**config.mk**
```make
export PLATFORM = ihp-sg13g2
export DESIGN_NAME = mips_boot_sequencer
export DESIGN_NICKNAME = d
export VERILOG_FILES = /design/src/rtl/mips_boot_sequencer.sv
export SDC_FILE = /design/constraint.sdc
export NUM_CORES = 1
export LEC_CHECK = 0
export BUFFER_PORTS_ARGS = -buffer_cell sg13g2_buf_2
export CORE_MARGIN = 20
export CORE_UTILIZATION = 55
export CTS_BUF_LIST = sg13g2_buf_16
export DETAILED_ROUTE_END_ITERATION = 8
export GPL_TIMING_DRIVEN = 0
export PLACE_DENSITY = 0.94
export REMOVE_ABC_BUFFERS = 1
export SLEW_MARGIN = 20
export SYNTH_ARGS = -nofsm -noshare
export SYNTH_HDL_FRONTEND = slang
export SYNTH_SLANG_ARGS = --single-unit
```
**constraint.sdc**
```tcl
create_clock -name clk -period 2.6 [get_ports clk]
set_input_delay 0.26 -clock clk [delete_from_list [all_inputs] [get_ports clk]]
set_output_delay 0.26 -clock clk [all_outputs]
set_load 0.03 [all_outputs]
```
**src/rtl/mips_boot_sequencer.sv**
```systemverilog
// mips_boot_sequencer: loads a big-endian program into instruction memory from a byte stream,
// then runs the CPU until it halts or times out. Rev 1.0
`default_nettype none

module mips_boot_sequencer #(
  parameter int          ADDR_W         = 10,
  parameter logic [31:0] RESET_VECTOR   = 32'hBFC00000,
  parameter int          TIMEOUT_CYCLES = 1024
) (
  input  logic              clk,
  input  logic              reset,
  input  logic              start,
  input  logic [ADDR_W:0]   word_count,
  input  logic              byte_valid,
  input  logic [7:0]        byte_data,
  output logic              byte_ready,
  output logic              imem_write,
  output logic [31:0]       imem_address,
  output logic [31:0]       imem_writedata,
  output logic              cpu_reset,
  output logic              cpu_clk_enable,
  input  logic              cpu_active,
  input  logic [31:0]       cpu_register_v0,
  output logic              busy,
  output logic              done,
  output logic              timeout,
  output logic [31:0]       result
);

  localparam int                CNT_W      = $clog2(TIMEOUT_CYCLES + 1);
  localparam logic [ADDR_W:0]   MAX_WORDS  = {1'b1, {ADDR_W{1'b0}}};
  localparam logic [CNT_W-1:0]  LAST_CYCLE = CNT_W'(TIMEOUT_CYCLES - 1);

  typedef enum logic [2:0] {
    S_IDLE      = 3'd0,
    S_LOAD      = 3'd1,
    S_RESET_CPU = 3'd2,
    S_RUN       = 3'd3,
    S_DONE      = 3'd4
  } state_t;

  state_t           state_q, state_d;
  logic [1:0]       byte_idx_q, byte_idx_d;
  logic [ADDR_W:0]  word_idx_q, word_idx_d;
  logic [ADDR_W:0]  words_q, words_d;
  logic [23:0]      shift_q, shift_d;
  logic             rst_cnt_q, rst_cnt_d;
  logic [CNT_W-1:0] cyc_q, cyc_d;
  logic             imem_write_q, imem_write_d;
  logic [31:0]      imem_address_q, imem_address_d;
  logic [31:0]      imem_writedata_q, imem_writedata_d;
  logic             timeout_q, timeout_d;
  logic [31:0]      result_q, result_d;
  logic             byte_ready_q, cpu_reset_q, cpu_clk_enable_q, busy_q, done_q;

  logic [ADDR_W:0]  w_words;
  logic [ADDR_W:0]  w_next_word;

  assign w_words     = (word_count > MAX_WORDS) ? MAX_WORDS : word_count;
  assign w_next_word = word_idx_q + 1'b1;

  always_comb begin
    state_d          = state_q;
    byte_idx_d       = byte_idx_q;
    word_idx_d       = word_idx_q;
    words_d          = words_q;
    shift_d          = shift_q;
    rst_cnt_d        = rst_cnt_q;
    cyc_d            = cyc_q;
    imem_write_d     = 1'b0;
    imem_address_d   = imem_address_q;
    imem_writedata_d = imem_writedata_q;
    timeout_d        = timeout_q;
    result_d         = result_q;

    case (state_q)
      S_IDLE, S_DONE: begin
        if (start) begin
          words_d    = w_words;
          byte_idx_d = 2'd0;
          word_idx_d = '0;
          rst_cnt_d  = 1'b0;
          timeout_d  = 1'b0;
          state_d    = (w_words != '0) ? S_LOAD : S_RESET_CPU;
        end
      end
      S_LOAD: begin
        if (byte_valid && byte_ready_q) begin
          byte_idx_d = byte_idx_q + 2'd1;
          shift_d    = {shift_q[15:0], byte_data};
          if (byte_idx_q == 2'd3) begin
            imem_writedata_d = {shift_q, byte_data};
            imem_address_d   = RESET_VECTOR + (32'(word_idx_q) << 2);
            imem_write_d     = 1'b1;
            word_idx_d       = w_next_word;
            if (w_next_word == words_q) begin
              rst_cnt_d = 1'b0;
              state_d   = S_RESET_CPU;
            end
          end
        end
      end
      S_RESET_CPU: begin
        if (rst_cnt_q) begin
          cyc_d   = '0;
          state_d = S_RUN;
        end else begin
          rst_cnt_d = 1'b1;
        end
      end
      S_RUN: begin
        // A halt seen on the very first cycle is stale CPU state, hence n >= 1.
        if ((cyc_q != '0) && !cpu_active) begin
          result_d  = cpu_register_v0;
          timeout_d = 1'b0;
          state_d   = S_DONE;
        end else if (cyc_q == LAST_CYCLE) begin
          result_d  = cpu_register_v0;
          timeout_d = 1'b1;
          state_d   = S_DONE;
        end else begin
          cyc_d = cyc_q + 1'b1;
        end
      end
      default: state_d = S_IDLE;
    endcase
  end

  always_ff @(posedge clk or negedge reset) begin
    if (!reset) begin
      state_q          <= S_IDLE;
      byte_idx_q       <= 2'd0;
      word_idx_q       <= '0;
      words_q          <= '0;
      shift_q          <= '0;
      rst_cnt_q        <= 1'b0;
      cyc_q            <= '0;
      imem_write_q     <= 1'b0;
      imem_address_q   <= RESET_VECTOR;
      imem_writedata_q <= '0;
      timeout_q        <= 1'b0;
      result_q         <= '0;
      byte_ready_q     <= 1'b0;
      cpu_reset_q      <= 1'b1;
      cpu_clk_enable_q <= 1'b0;
      busy_q           <= 1'b0;
      done_q           <= 1'b0;
    end else begin
      state_q          <= state_d;
      byte_idx_q       <= byte_idx_d;
      word_idx_q       <= word_idx_d;
      words_q          <= words_d;
      shift_q          <= shift_d;
      rst_cnt_q        <= rst_cnt_d;
      cyc_q            <= cyc_d;
      imem_write_q     <= imem_write_d;
      imem_address_q   <= imem_address_d;
      imem_writedata_q <= imem_writedata_d;
      timeout_q        <= timeout_d;
      result_q         <= result_d;
      // Per-state outputs are registered from the next state so they align with it.
      byte_ready_q     <= (state_d == S_LOAD);
      cpu_reset_q      <= (state_d == S_IDLE) || (state_d == S_LOAD) || (state_d == S_RESET_CPU);
      cpu_clk_enable_q <= (state_d == S_RESET_CPU) || (state_d == S_RUN);
      busy_q           <= (state_d == S_LOAD) || (state_d == S_RESET_CPU) || (state_d == S_RUN);
      done_q           <= (state_d == S_DONE);
    end
  end

  assign byte_ready     = byte_ready_q;
  assign imem_write     = imem_write_q;
  assign imem_address   = imem_address_q;
  assign imem_writedata = imem_writedata_q;
  assign cpu_reset      = cpu_reset_q;
  assign cpu_clk_enable = cpu_clk_enable_q;
  assign busy           = busy_q;
  assign done           = done_q;
  assign timeout        = timeout_q;
  assign result         = result_q;

endmodule

`default_nettype wire

```
**ihp-sg13g2_excerpts/config.mk**
```make
# Some lines of ihp-sg13g2/config.mk
# The design's config.mk overrides what is set with ?=.
export DONT_USE_CELLS += \
sg13g2_lgcp_1 \
sg13g2_sighold \
sg13g2_slgcp_1 \
sg13g2_dfrbp_2
export MIN_ROUTING_LAYER    ?= Metal2
export MAX_ROUTING_LAYER    ?= Metal5
```
**ihp-sg13g2_excerpts/tech.lef**
```lef
# Some lines of ihp-sg13g2/lef/sg13g2_tech.lef
LAYER Metal2
  TYPE ROUTING ;
  DIRECTION VERTICAL ;
  PITCH 0.48 ;
  WIDTH 0.20 ;
END Metal2
LAYER Metal3
  TYPE ROUTING ;
  DIRECTION HORIZONTAL ;
  PITCH 0.42 ;
  WIDTH 0.20 ;
END Metal3
LAYER Metal4
  TYPE ROUTING ;
  DIRECTION VERTICAL ;
  PITCH 0.48 ;
  WIDTH 0.20 ;
END Metal4
LAYER Metal5
  TYPE ROUTING ;
  DIRECTION HORIZONTAL ;
  PITCH 0.42 ;
  WIDTH 0.20 ;
END Metal5
# Some lines of ihp-sg13g2/lef/sg13g2_stdcell.lef
SITE CoreSite
  CLASS CORE ;
  SIZE 0.48 BY 3.78 ;
END CoreSite
```
**ihp-sg13g2_excerpts/setRC.tcl**
```tcl
# Some lines of ihp-sg13g2/setRC.tcl
# kohm/um and pF/um, for estimates until the routed wires are extracted.
set_layer_rc -layer Metal2 -resistance 2.53519E-03 -capacitance 1.69121E-04
set_layer_rc -layer Metal3 -resistance 1.54329E-03 -capacitance 1.82832E-04
set_layer_rc -layer Metal4 -resistance 6.31424E-04 -capacitance 1.66454E-04
set_layer_rc -layer Metal5 -resistance 6.84051E-04 -capacitance 8.57431E-05
set_wire_rc -signal -resistance 2.07259E-03 -capacitance 1.73072E-04
set_wire_rc -clock -resistance 2.48603E-03 -capacitance 1.44812E-04
```
**ihp-sg13g2_excerpts/cells.lib**
```liberty
/* Parts of the Liberty data used for synthesis and timing (excerpt, values as in the source).
   Cells: for some kinds of gate, the type with the most instances after synthesis (run 1). Some
   cells of the worst setup path after layout (run 1) are included. Delay tables are given for some
   arcs of that path, cut to the rows and columns near its slews and loads. Of an arc's conditions,
   only those that set its delay on the path are kept. Other cells, attributes and tables are
   omitted. */
/* ihp-sg13g2/lib/sg13g2_stdcell_typ_1p20V_25C.lib */
library (sg13g2_stdcell_typ_1p20V_25C) {
  delay_model : table_lookup;
  capacitive_load_unit (1,pf);
  leakage_power_unit : "1pW";
  time_unit : "1ns";
  voltage_unit : "1V";
  nom_temperature : 25;
  nom_voltage : 1.2;
  operating_conditions (sg13g2_stdcell_typ_1p20V_25C) {
    process : 1;
    temperature : 25;
    voltage : 1.2;
  }
  lu_table_template (TIMING_DELAY_7x7ds1) {
    variable_1 : input_net_transition;
    variable_2 : total_output_net_capacitance;
  }
  cell (sg13g2_a21oi_2) {
    area : 14.5152;
    pin (Y) {
      direction : "output";
      function : "!((A1*A2)+B1)";
      max_capacitance : 0.6;
      timing () {
        related_pin : "A2";
        timing_sense : negative_unate;
        timing_type : combinational;
        cell_rise (TIMING_DELAY_7x7ds1) {
          index_1 ("0.3294, 0.6408");
          index_2 ("0.001, 0.0468, 0.078");
          values ( \
            "0.115043, 0.29586, 0.39299", \
            "0.139365, 0.374467, 0.487033" \
          );
        }
      }
    }
    pin (A1) {
      direction : "input";
      capacitance : 0.00581304;
    }
    pin (A2) {
      direction : "input";
      capacitance : 0.00608028;
    }
    pin (B1) {
      direction : "input";
      capacitance : 0.00564011;
    }
  }
  cell (sg13g2_buf_1) {
    area : 7.2576;
    pin (X) {
      direction : "output";
      function : "A";
      max_capacitance : 0.3;
      timing () {
        related_pin : "A";
        timing_sense : positive_unate;
        timing_type : combinational;
        cell_rise (TIMING_DELAY_7x7ds1) {
          index_1 ("0.0966, 0.174, 0.3294");
          index_2 ("0.0234, 0.039, 0.0648");
          values ( \
            "0.149228, 0.192875, 0.26469", \
            "0.170779, 0.214343, 0.286279", \
            "0.202704, 0.246186, 0.317797" \
          );
        }
      }
    }
    pin (A) {
      direction : "input";
      capacitance : 0.00226339;
    }
  }
  cell (sg13g2_dfrbpq_1) {
    area : 48.9888;
    cell_leakage_power : 510.516;
    pin (Q) {
      direction : "output";
      function : "IQ";
      max_capacitance : 0.3;
      timing () {
        related_pin : "CLK";
        timing_sense : non_unate;
        timing_type : rising_edge;
        cell_rise (TIMING_DELAY_7x7ds1) {
          index_1 ("0.0186, 0.0966");
          index_2 ("0.001, 0.0234, 0.039");
          values ( \
            "0.156312, 0.221556, 0.264872", \
            "0.193883, 0.259702, 0.303134" \
          );
        }
      }
    }
    pin (CLK) {
      direction : "input";
      capacitance : 0.00276968;
    }
    pin (D) {
      direction : "input";
      capacitance : 0.00141962;
    }
    pin (RESET_B) {
      direction : "input";
      capacitance : 0.00508666;
    }
    ff (IQ,IQN) {
      clear : "RESET_B'";
      clocked_on : "CLK";
      next_state : "D";
    }
  }
  cell (sg13g2_mux2_1) {
    area : 18.144;
    cell_leakage_power : 246.339;
    pin (X) {
      direction : "output";
      function : "(!S*A0)+(S*A1)";
      max_capacitance : 0.3;
      timing () {
        related_pin : "S";
        timing_sense : negative_unate;
        timing_type : combinational;
        when : "(A0 * !A1)";
        cell_fall (TIMING_DELAY_7x7ds1) {
          index_1 ("0.174, 0.3294");
          index_2 ("0.001, 0.0234, 0.039");
          values ( \
            "0.193266, 0.259153, 0.295551", \
            "0.223782, 0.289763, 0.326061" \
          );
        }
      }
    }
    pin (A0) {
      direction : "input";
      capacitance : 0.00278055;
    }
    pin (A1) {
      direction : "input";
      capacitance : 0.00288461;
    }
    pin (S) {
      direction : "input";
      capacitance : 0.00505031;
    }
  }
  cell (sg13g2_nand2_1) {
    area : 7.2576;
    cell_leakage_power : 81.2456;
    pin (Y) {
      direction : "output";
      function : "!(A*B)";
      max_capacitance : 0.3;
    }
    pin (A) {
      direction : "input";
      capacitance : 0.00288593;
    }
    pin (B) {
      direction : "input";
      capacitance : 0.00297812;
    }
  }
  cell (sg13g2_nand4_1) {
    area : 10.8864;
    pin (Y) {
      direction : "output";
      function : "!(A*B*C*D)";
      max_capacitance : 0.3;
      timing () {
        related_pin : "C";
        timing_sense : negative_unate;
        timing_type : combinational;
        cell_fall (TIMING_DELAY_7x7ds1) {
          index_1 ("0.0186, 0.0966, 0.174");
          index_2 ("0.001, 0.0234, 0.039");
          values ( \
            "0.0791897, 0.257114, 0.379621", \
            "0.10484, 0.287102, 0.410026", \
            "0.122763, 0.31317, 0.436788" \
          );
        }
      }
    }
    pin (A) {
      direction : "input";
      capacitance : 0.00287103;
    }
    pin (B) {
      direction : "input";
      capacitance : 0.00301034;
    }
    pin (C) {
      direction : "input";
      capacitance : 0.00302907;
    }
    pin (D) {
      direction : "input";
      capacitance : 0.00299934;
    }
  }
  cell (sg13g2_nor3_2) {
    area : 16.3296;
    pin (Y) {
      direction : "output";
      function : "!(A+B+C)";
      max_capacitance : 0.6;
      timing () {
        related_pin : "C";
        timing_sense : negative_unate;
        timing_type : combinational;
        cell_rise (TIMING_DELAY_7x7ds1) {
          index_1 ("0.174, 0.3294, 0.6408");
          index_2 ("0.001, 0.0468");
          values ( \
            "0.0837911, 0.313448", \
            "0.103388, 0.372808", \
            "0.131708, 0.469908" \
          );
        }
      }
    }
    pin (A) {
      direction : "input";
      capacitance : 0.00575969;
    }
    pin (B) {
      direction : "input";
      capacitance : 0.0057518;
    }
    pin (C) {
      direction : "input";
      capacitance : 0.00557185;
    }
  }
  cell (sg13g2_o21ai_1) {
    area : 9.072;
    cell_leakage_power : 126.64;
    pin (Y) {
      direction : "output";
      function : "!((A1+A2)*B1)";
      max_capacitance : 0.3;
    }
    pin (A1) {
      direction : "input";
      capacitance : 0.00337155;
    }
    pin (A2) {
      direction : "input";
      capacitance : 0.0033406;
    }
    pin (B1) {
      direction : "input";
      capacitance : 0.00320963;
    }
  }
}
```
The excerpt's cells in the synthesized netlist (run 1)
cells by type
  cell                           number  total area (um^2)
  dfrbpq_1                       143     7005.4
  mux2_1                         98      1778.1
  o21ai_1                        58      526.2
  nand2_1                        37      268.5
  buf_1                          34      246.8
  nand4_1                        6       65.3
  nor3_2                         4       65.3
  a21oi_2                        2       29.0
  types not in the excerpt (29)  166     1759.9
  all cells                      548     11744.5

Slew, load and delay along the final worst setup path (run 1)
With extracted wires. A load is pins plus wire; the timer also models wire resistance, so a delay can differ from the table's value at that load.

launch
  kind = register to register
  clock arrival at the launching flip-flop = 0.2884 ns

arcs
  cell      timing arc  edges       input wire delay (ns)  input transition (ns)  fanout  load (pF)  cell delay (ns)
  dfrbpq_1  CLK->Q      rise->rise  0.0000                 0.0200                 7       0.0323     0.2467
  nand4_1   C->Y        rise->fall  0.0003                 0.1362                 3       0.0177     0.2526
  nor3_2    C->Y        fall->rise  0.0002                 0.2245                 3       0.0150     0.1642
  nand4_1   C->Y        rise->fall  0.0001                 0.1494                 7       0.0371     0.4128
  a21oi_2   A2->Y       fall->rise  0.0006                 0.4242                 1       0.0114     0.1674
  buf_1     A->X        rise->rise  0.0002                 0.1136                 5       0.0426     0.2072
  buf_1     A->X        rise->rise  0.0010                 0.1787                 8       0.0513     0.2490
  buf_1     A->X        rise->rise  0.0006                 0.2136                 8       0.0570     0.2723
  mux2_1    S->X        rise->fall  0.0007                 0.2366                 1       0.0101     0.2323

end of the path
  arrival time = 2.4967 ns
  data required time = 2.7600 ns
  slack = 0.2633 ns

==> impl_metrics.env, run 1 <==
export IMPL_core_um2=20400
export IMPL_synth_ff_type="dfrbpq_1"
export IMPL_path_clk_slew_ns=0.02
export IMPL_drt_antenna_violating_nets=0
export IMPL_endpoint_kind="flip-flop"
export IMPL_cts_num_sinks=143
export IMPL_grt_max_degree=17
export IMPL_vias_per_cell=6.46
export IMPL_fin_setup_tns_ns=0
export IMPL_n_fill_cell=711
export IMPL_area_growth_pct=29.3
export IMPL_status="finished, violations left"
export IMPL_design_area_um2=15200
export IMPL_synth_largest_area_cell="dfrbpq_1"
export IMPL_synthTopCellsByArea="dfrbpq_1, mux2_1, o21ai_1"
export IMPL_die_height_um=186
export IMPL_finalCritPeriodShare_pct=89.9
export IMPL_antenna_found_initial=0
export IMPL_die_area_um2=34600
export IMPL_critPathMaxFanout=8
export IMPL_setup_worst_path_class="flip-flop to flip-flop"
export IMPL_yosysSeqAreaShare_pct=59.6
export IMPL_placed_area_um2=12900
export IMPL_fmax_ghz=0.428
export IMPL_relSlewSlack_pct=83.1
export IMPL_port_buffers=137
export IMPL_violations="max-fanout violations"
export IMPL_rr_worst_depth=8
export IMPL_finalSetupViolCount=0
export IMPL_place_congestion=0.541
export IMPL_drt_wl_total_um=25900
export IMPL_p_leak_uw=0.489
export IMPL_power_density_nw_per_um2=681
export IMPL_grt_usage_pct=10.1
export IMPL_grt_pass1_wl_um=38900
export IMPL_insertion_delay_ns=0.29
export IMPL_ys_seq_elements=143
export IMPL_dp_cells=702
export IMPL_nets=809
export IMPL_tightest_slew_ns=0.424
export IMPL_cts_tree="built"
export IMPL_post_dp_hpwl_um=17800
export IMPL_fin_worst_skew_ns=0.0167
export IMPL_rows=37
export IMPL_clk_path_buf_depth=3
export IMPL_yosysUniqueCellTypes=37
export IMPL_taps=0
export IMPL_grt_overflow=0
export IMPL_required_ns=2.76
export IMPL_synthesis_area_um2=11700
export IMPL_maxSlewViolCount=0
export IMPL_min_path_type="primary input to flip-flop"
export IMPL_fin_crit_ns=2.34
export IMPL_antenna_cells=0
export IMPL_wl_per_cell_um=33.9
export IMPL_post_cts_resized=0
export IMPL_die_width_um=186
export IMPL_drc_errors=0
export IMPL_netlist_instances=548
export IMPL_ir_drop_mv=9.57
export IMPL_drive_above_1_share_pct=25.6
export IMPL_min_delay_path_depth=2
export IMPL_routed_via_count=4947
export IMPL_grt_pass1_vias=5027
export IMPL_final_util_pct=74.4
export IMPL_drt_iter0_markers=394
export IMPL_holdBufCountCts=0
export IMPL_initial_core_util_pct=57.5
export IMPL_numCtsBuffers=49
export IMPL_synth_common_cells="dfrbpq_1, mux2_1, o21ai_1, nand2_1, buf_1"
export IMPL_drv_cap=0
export IMPL_rsz0062_at_grt="false"
export IMPL_synth_top_area_share_pct=59.6
export IMPL_arrival_ns=2.50
export IMPL_yosys_warnings=1
export IMPL_synthMostInstantiatedCell="dfrbpq_1"
export IMPL_hold_viol_final=0
export IMPL_htreeDepth=5
export IMPL_drt_pass1_iter_count=4
export IMPL_crit_path_start_kind="flip-flop"
export IMPL_post_cts_setup_buffer_count=0
export IMPL_fin_cells=766
export IMPL_cts_root_buffer="buf_16"
export IMPL_io_pins=159
export IMPL_synth_area_per_cell_um2=21.4
export IMPL_drv_fanout=1
## through the flow
stage          total power (µW)  hold WS, ns  setup WS [ns]
5_1_grt                   10700        0.129         0.0753
3_5_place_dp               6570        0.277          0.347
2_1_floorplan              5850        0.263          -2.24
4_1_cts                   10400        0.151          0.273
3_3_place_gp               6550        0.272          -3.89
6_report                  10300        0.163          0.263
## layer usage
layer | routed length, µm | up-vias | track usage (%) | share of wire (%)
Metal3 | 10500 | 172 | 14.1 | 41
Metal4 | 1020 | 0 | 0.379 | 3.9
Metal5 | 0 | - | 0 | 0
Metal2 | 14400 | 2377 | 27.5 | 56
Metal1 | - | 2398 | - | -
## registers in the layout, indices dropped and copies added, names as in the netlist, 2 cells and up
register	cells
shift_q	24
word_idx_q	11
state_q	2
imem_address	11
imem_writedata	32
words_q	11
byte_idx_q	2
result	32
cyc_q	11
## worst max-delay path, cell delays in order, from the launching register on
cell      delay (ns)
dfrbpq_1        0.25
nand4_1         0.25
nor3_2          0.16
nand4_1         0.41
a21oi_2         0.17
buf_1           0.21
buf_1           0.25
buf_1           0.27
mux2_1          0.23
## worst paths after layout
path | from | to | slack (ns)
worst min-delay path | cpu_register_v0[13] | result[13]$_DFFE_PN0P_ | 0.16
worst min register to register | imem_address[8]$_DFFE_PN0P_ | imem_address[8]$_DFFE_PN0P_ | 0.29
max in group asynchronous | reset | imem_writedata[3]$_DFFE_PN0P_ | 1.28
min in group asynchronous | reset | shift_q[23]$_DFFE_PN0P_ | 0.46
worst max-delay path | cyc_q[0]$_DFFE_PN0P_ | result[29]$_DFFE_PN0P_ | 0.26
worst max register to register | cyc_q[0]$_DFFE_PN0P_ | result[29]$_DFFE_PN0P_ | 0.26
## cell families after synthesis
kind of cell	share of synthesized area, %
xor gates and xnor gates	1.48
DFF	59.6
AOI/OAI and AO/OA	6.74
other	0.124
and+or+nand+nor	10.5
muxes	15.1
buffers and inverters	6.40
## power by group
group | internal (µW) | total (µW) | switching [µW]
clock | 2740 | 3710 | 966
combinational | 933 | 2150 | 1210
sequential | 4120 | 4490 | 365
total | 7800 | 10300 | 2540
## cell usage in the layout (no fill, tap or decap), drive strengths merged, types with 4 or more instances in the layout
cell type	netlist	layout
tielo	1	12
a21oi	15	15
nor3	8	8
xnor2	9	9
inv	14	29
dfrbpq	143	143
a221oi	4	4
and2	5	5
tiehi	1	9
nor2	26	26
nor4	8	8
nor2b	6	6
nand2b	16	16
mux2	98	98
nand2	38	38
o21ai	58	58
nand4	6	6
nand3	13	13
buf	60	244
## layout make-up
| type | count | area, µm² | area share (%) |
|---|---|---|---|
| Multi-Input combinational cell | 329 | 3970 | 26.2 |
| Sequential cell | 143 | 7010 | 46.1 |
| Clock buffer | 49 | 2220 | 14.6 |
| Inverter | 14 | 83.5 | 0.550 |
| Timing Repair Buffer | 195 | 1660 | 11.0 |
| Clock inverter | 15 | 81.6 | 0.538 |
| Tie cell | 21 | 152 | 1.00 |
Power figures use the tool's default switching activity.
==> run 2, diff against run 1 <==
REMOVE_ABC_BUFFERS = not set   (was 1)
==> run 2 against run 1 <==
Compared with the run above: the run still ends with max-fanout violations unresolved; fmax rose by 19%; via count rose by 9.9%; critical endpoint is now word_idx_q[7]$_DFFE_PN0P_; worst hold slack improved by 0.0052 ns; design area rose by 3.8%; combinational power rose by 7%; largest cell class unchanged; register-to-register slack improved by 0.37 ns; setup slack improved by 0.37 ns; clock skew fell by 0.0093 ns; sequential power barely moved; non-clock buffer count rose by 48; highest routed layer is now Metal5; critical path depth rose by 4; largest power group unchanged.
==> impl_metrics.env, run 2 (same netlist as run 1, synthesis figures left out) <==
export IMPL_crit_path_start_kind="flip-flop"
export IMPL_status="finished, violations left"
export IMPL_fin_worst_skew_ns=0.00737
export IMPL_die_width_um=186
export IMPL_path_clk_slew_ns=0.02
export IMPL_multi_input_area_um2=3970
export IMPL_vias_per_cell=6.68
export IMPL_drive_above_1_share_pct=27.3
export IMPL_relSlewSlack_pct=88.8
export IMPL_maxSlewViolCount=0
export IMPL_insertion_delay_ns=0.28
export IMPL_layout_common_cells="buf_2, dfrbpq_1, mux2_1, buf_1, o21ai_1"
export IMPL_die_area_um2=34600
export IMPL_fmax_ghz=0.509
export IMPL_routed_via_count=5437
export IMPL_clk_path_buf_depth=3
export IMPL_dp_cells=750
export IMPL_post_dp_hpwl_um=18900
export IMPL_p_sw_share_pct=25.0
export IMPL_final_util_pct=77.2
export IMPL_setup_worst_path_class="flip-flop to flip-flop"
export IMPL_drc_errors=0
export IMPL_core_um2=20400
export IMPL_grt_overflow=0
export IMPL_drt_wl_total_um=28700
export IMPL_nets=857
export IMPL_grt_usage_pct=11.2
export IMPL_holdBufCountCts=0
export IMPL_cts_tree="built"
export IMPL_p_leak_uw=0.465
export IMPL_grt_max_degree=17
export IMPL_power_internal_uw=7860
export IMPL_seq_power_share_pct=42.7
export IMPL_final_common_cell="buf_2"
export IMPL_fin_setup_tns_ns=0
export IMPL_taps=0
export IMPL_initial_core_util_pct=57.5
export IMPL_die_height_um=186
export IMPL_drt_iter0_markers=568
export IMPL_cp_slowest_cell="buf_1"
export IMPL_tightest_slew_ns=0.282
export IMPL_switchingPower_uw=2620
export IMPL_cts_num_sinks=143
export IMPL_fin_crit_ns=1.96
export IMPL_drt_antenna_violating_nets=0
export IMPL_wl_per_cell_um=35.3
export IMPL_grt_pass1_wl_um=43000
export IMPL_numCtsBuffers=49
export IMPL_seqCellArea_um2=7010
export IMPL_post_cts_setup_buffer_count=0
export IMPL_finalSetupViolCount=0
export IMPL_min_path_type="primary input to flip-flop"
export IMPL_required_ns=2.74
export IMPL_clkPwrFrac_pct=35.5
export IMPL_power_density_nw_per_um2=665
export IMPL_drv_cap=0
export IMPL_placed_area_um2=13500
export IMPL_grt_pass1_vias=5465
export IMPL_design_area_um2=15800
export IMPL_post_cts_resized=0
export IMPL_finalCritPeriodShare_pct=75.5
export IMPL_place_congestion=0.548
export IMPL_io_pins=159
export IMPL_violations="max-fanout violations"
export IMPL_cts_root_buffer="buf_16"
export IMPL_crit_buf_inv=8
export IMPL_ir_drop_mv=5.97
export IMPL_slowest_delay_ns=0.23
export IMPL_cp_top_family="buffers and inverters"
export IMPL_combPwrFrac_pct=21.8
export IMPL_htreeDepth=5
export IMPL_antenna_cells=0
export IMPL_critPathMaxFanout=8
export IMPL_arrival_ns=2.10
export IMPL_hold_viol_final=0
export IMPL_rsz0062_at_grt="false"
export IMPL_endpoint_kind="flip-flop"
export IMPL_cp_cell_sequence="buf_4 > inv_2 > nor4_1 > buf_2 > buf_1 > nand3_1 > buf_4 > inv_4 > buf_2 > buf_1 > nand2_1 > o21ai_1"
export IMPL_rows=37
export IMPL_port_buffers=137
export IMPL_power_uw=10500
export IMPL_drt_pass1_iter_count=5
export IMPL_area_growth_pct=34.2
export IMPL_fin_cells=814
export IMPL_drv_fanout=1
export IMPL_antenna_found_initial=0
export IMPL_n_fill_cell=682
-- run 2: stage by stage --
step                      setup slack (ns)  hold slack, ns
final                                0.637           0.168
after global routing                 0.512           0.132
after CTS                            0.649           0.143
after detailed placement             0.820           0.282
after global placement               0.438           0.272
after floorplan                       1.26           0.263
-- run 2: final timing paths --
check                                            start                       endpoint  slack (ns)  cells after the start
max                               state_q[0]$_DFF_PN0_      word_idx_q[7]$_DFFE_PN0P_        0.64                     12
min                                cpu_register_v0[13]         result[13]$_DFFE_PN0P_        0.17                      2
max reg2reg                       state_q[0]$_DFF_PN0_      word_idx_q[7]$_DFFE_PN0P_        0.64                     12
min reg2reg                imem_address[5]$_DFFE_PN0P_    imem_address[5]$_DFFE_PN0P_        0.28                      2
max in group asynchronous                        reset  imem_writedata[9]$_DFFE_PN0P_        1.55                      5
min in group asynchronous                        reset      word_idx_q[0]$_DFFE_PN0P_        0.39                      2
-- run 2: power groups by stage --
stage / clock network (µW) / logic [µW] / registers (µW)
after floorplan: 0 / 1000 / 4840
after global placement: 0 / 2090 / 4430
after detailed placement: 0 / 2220 / 4460
after CTS: 3720 / 2300 / 4470
after global routing: 3830 / 2430 / 4540
final: 3720 / 2290 / 4470
-- run 2: layer usage --
metal / up-vias / wire length (µm) / global-route usage [%]
Metal1: 2494 / - / -
Metal2: 2604 / 15700 / 30.9
Metal3: 328 / 10800 / 15.0
Metal4: 11 / 2160 / 0.901
Metal5: - / 105 / 0.0618
-- run 2: final cells by class --
type                       instances  share of cell area (%)
clock inverter                    15                   0.518
clock buffer                      49                    14.1
buffer                            60                    4.24
tie                               21                   0.967
timing repair buffer             183                    10.0
multi-input combinational        329                    25.2
inverter                          14                   0.529
sequential                       143                    44.4
-- run 2: worst register-to-register path, stage delays in order (launching register included) --
cell      delay, ns
dfrbpq_1       0.17
buf_4          0.11
inv_2          0.06
nor4_1         0.17
buf_2          0.14
buf_1          0.23
nand3_1        0.14
buf_4          0.13
inv_4          0.06
buf_2          0.10
buf_1          0.23
nand2_1        0.15
o21ai_1        0.14
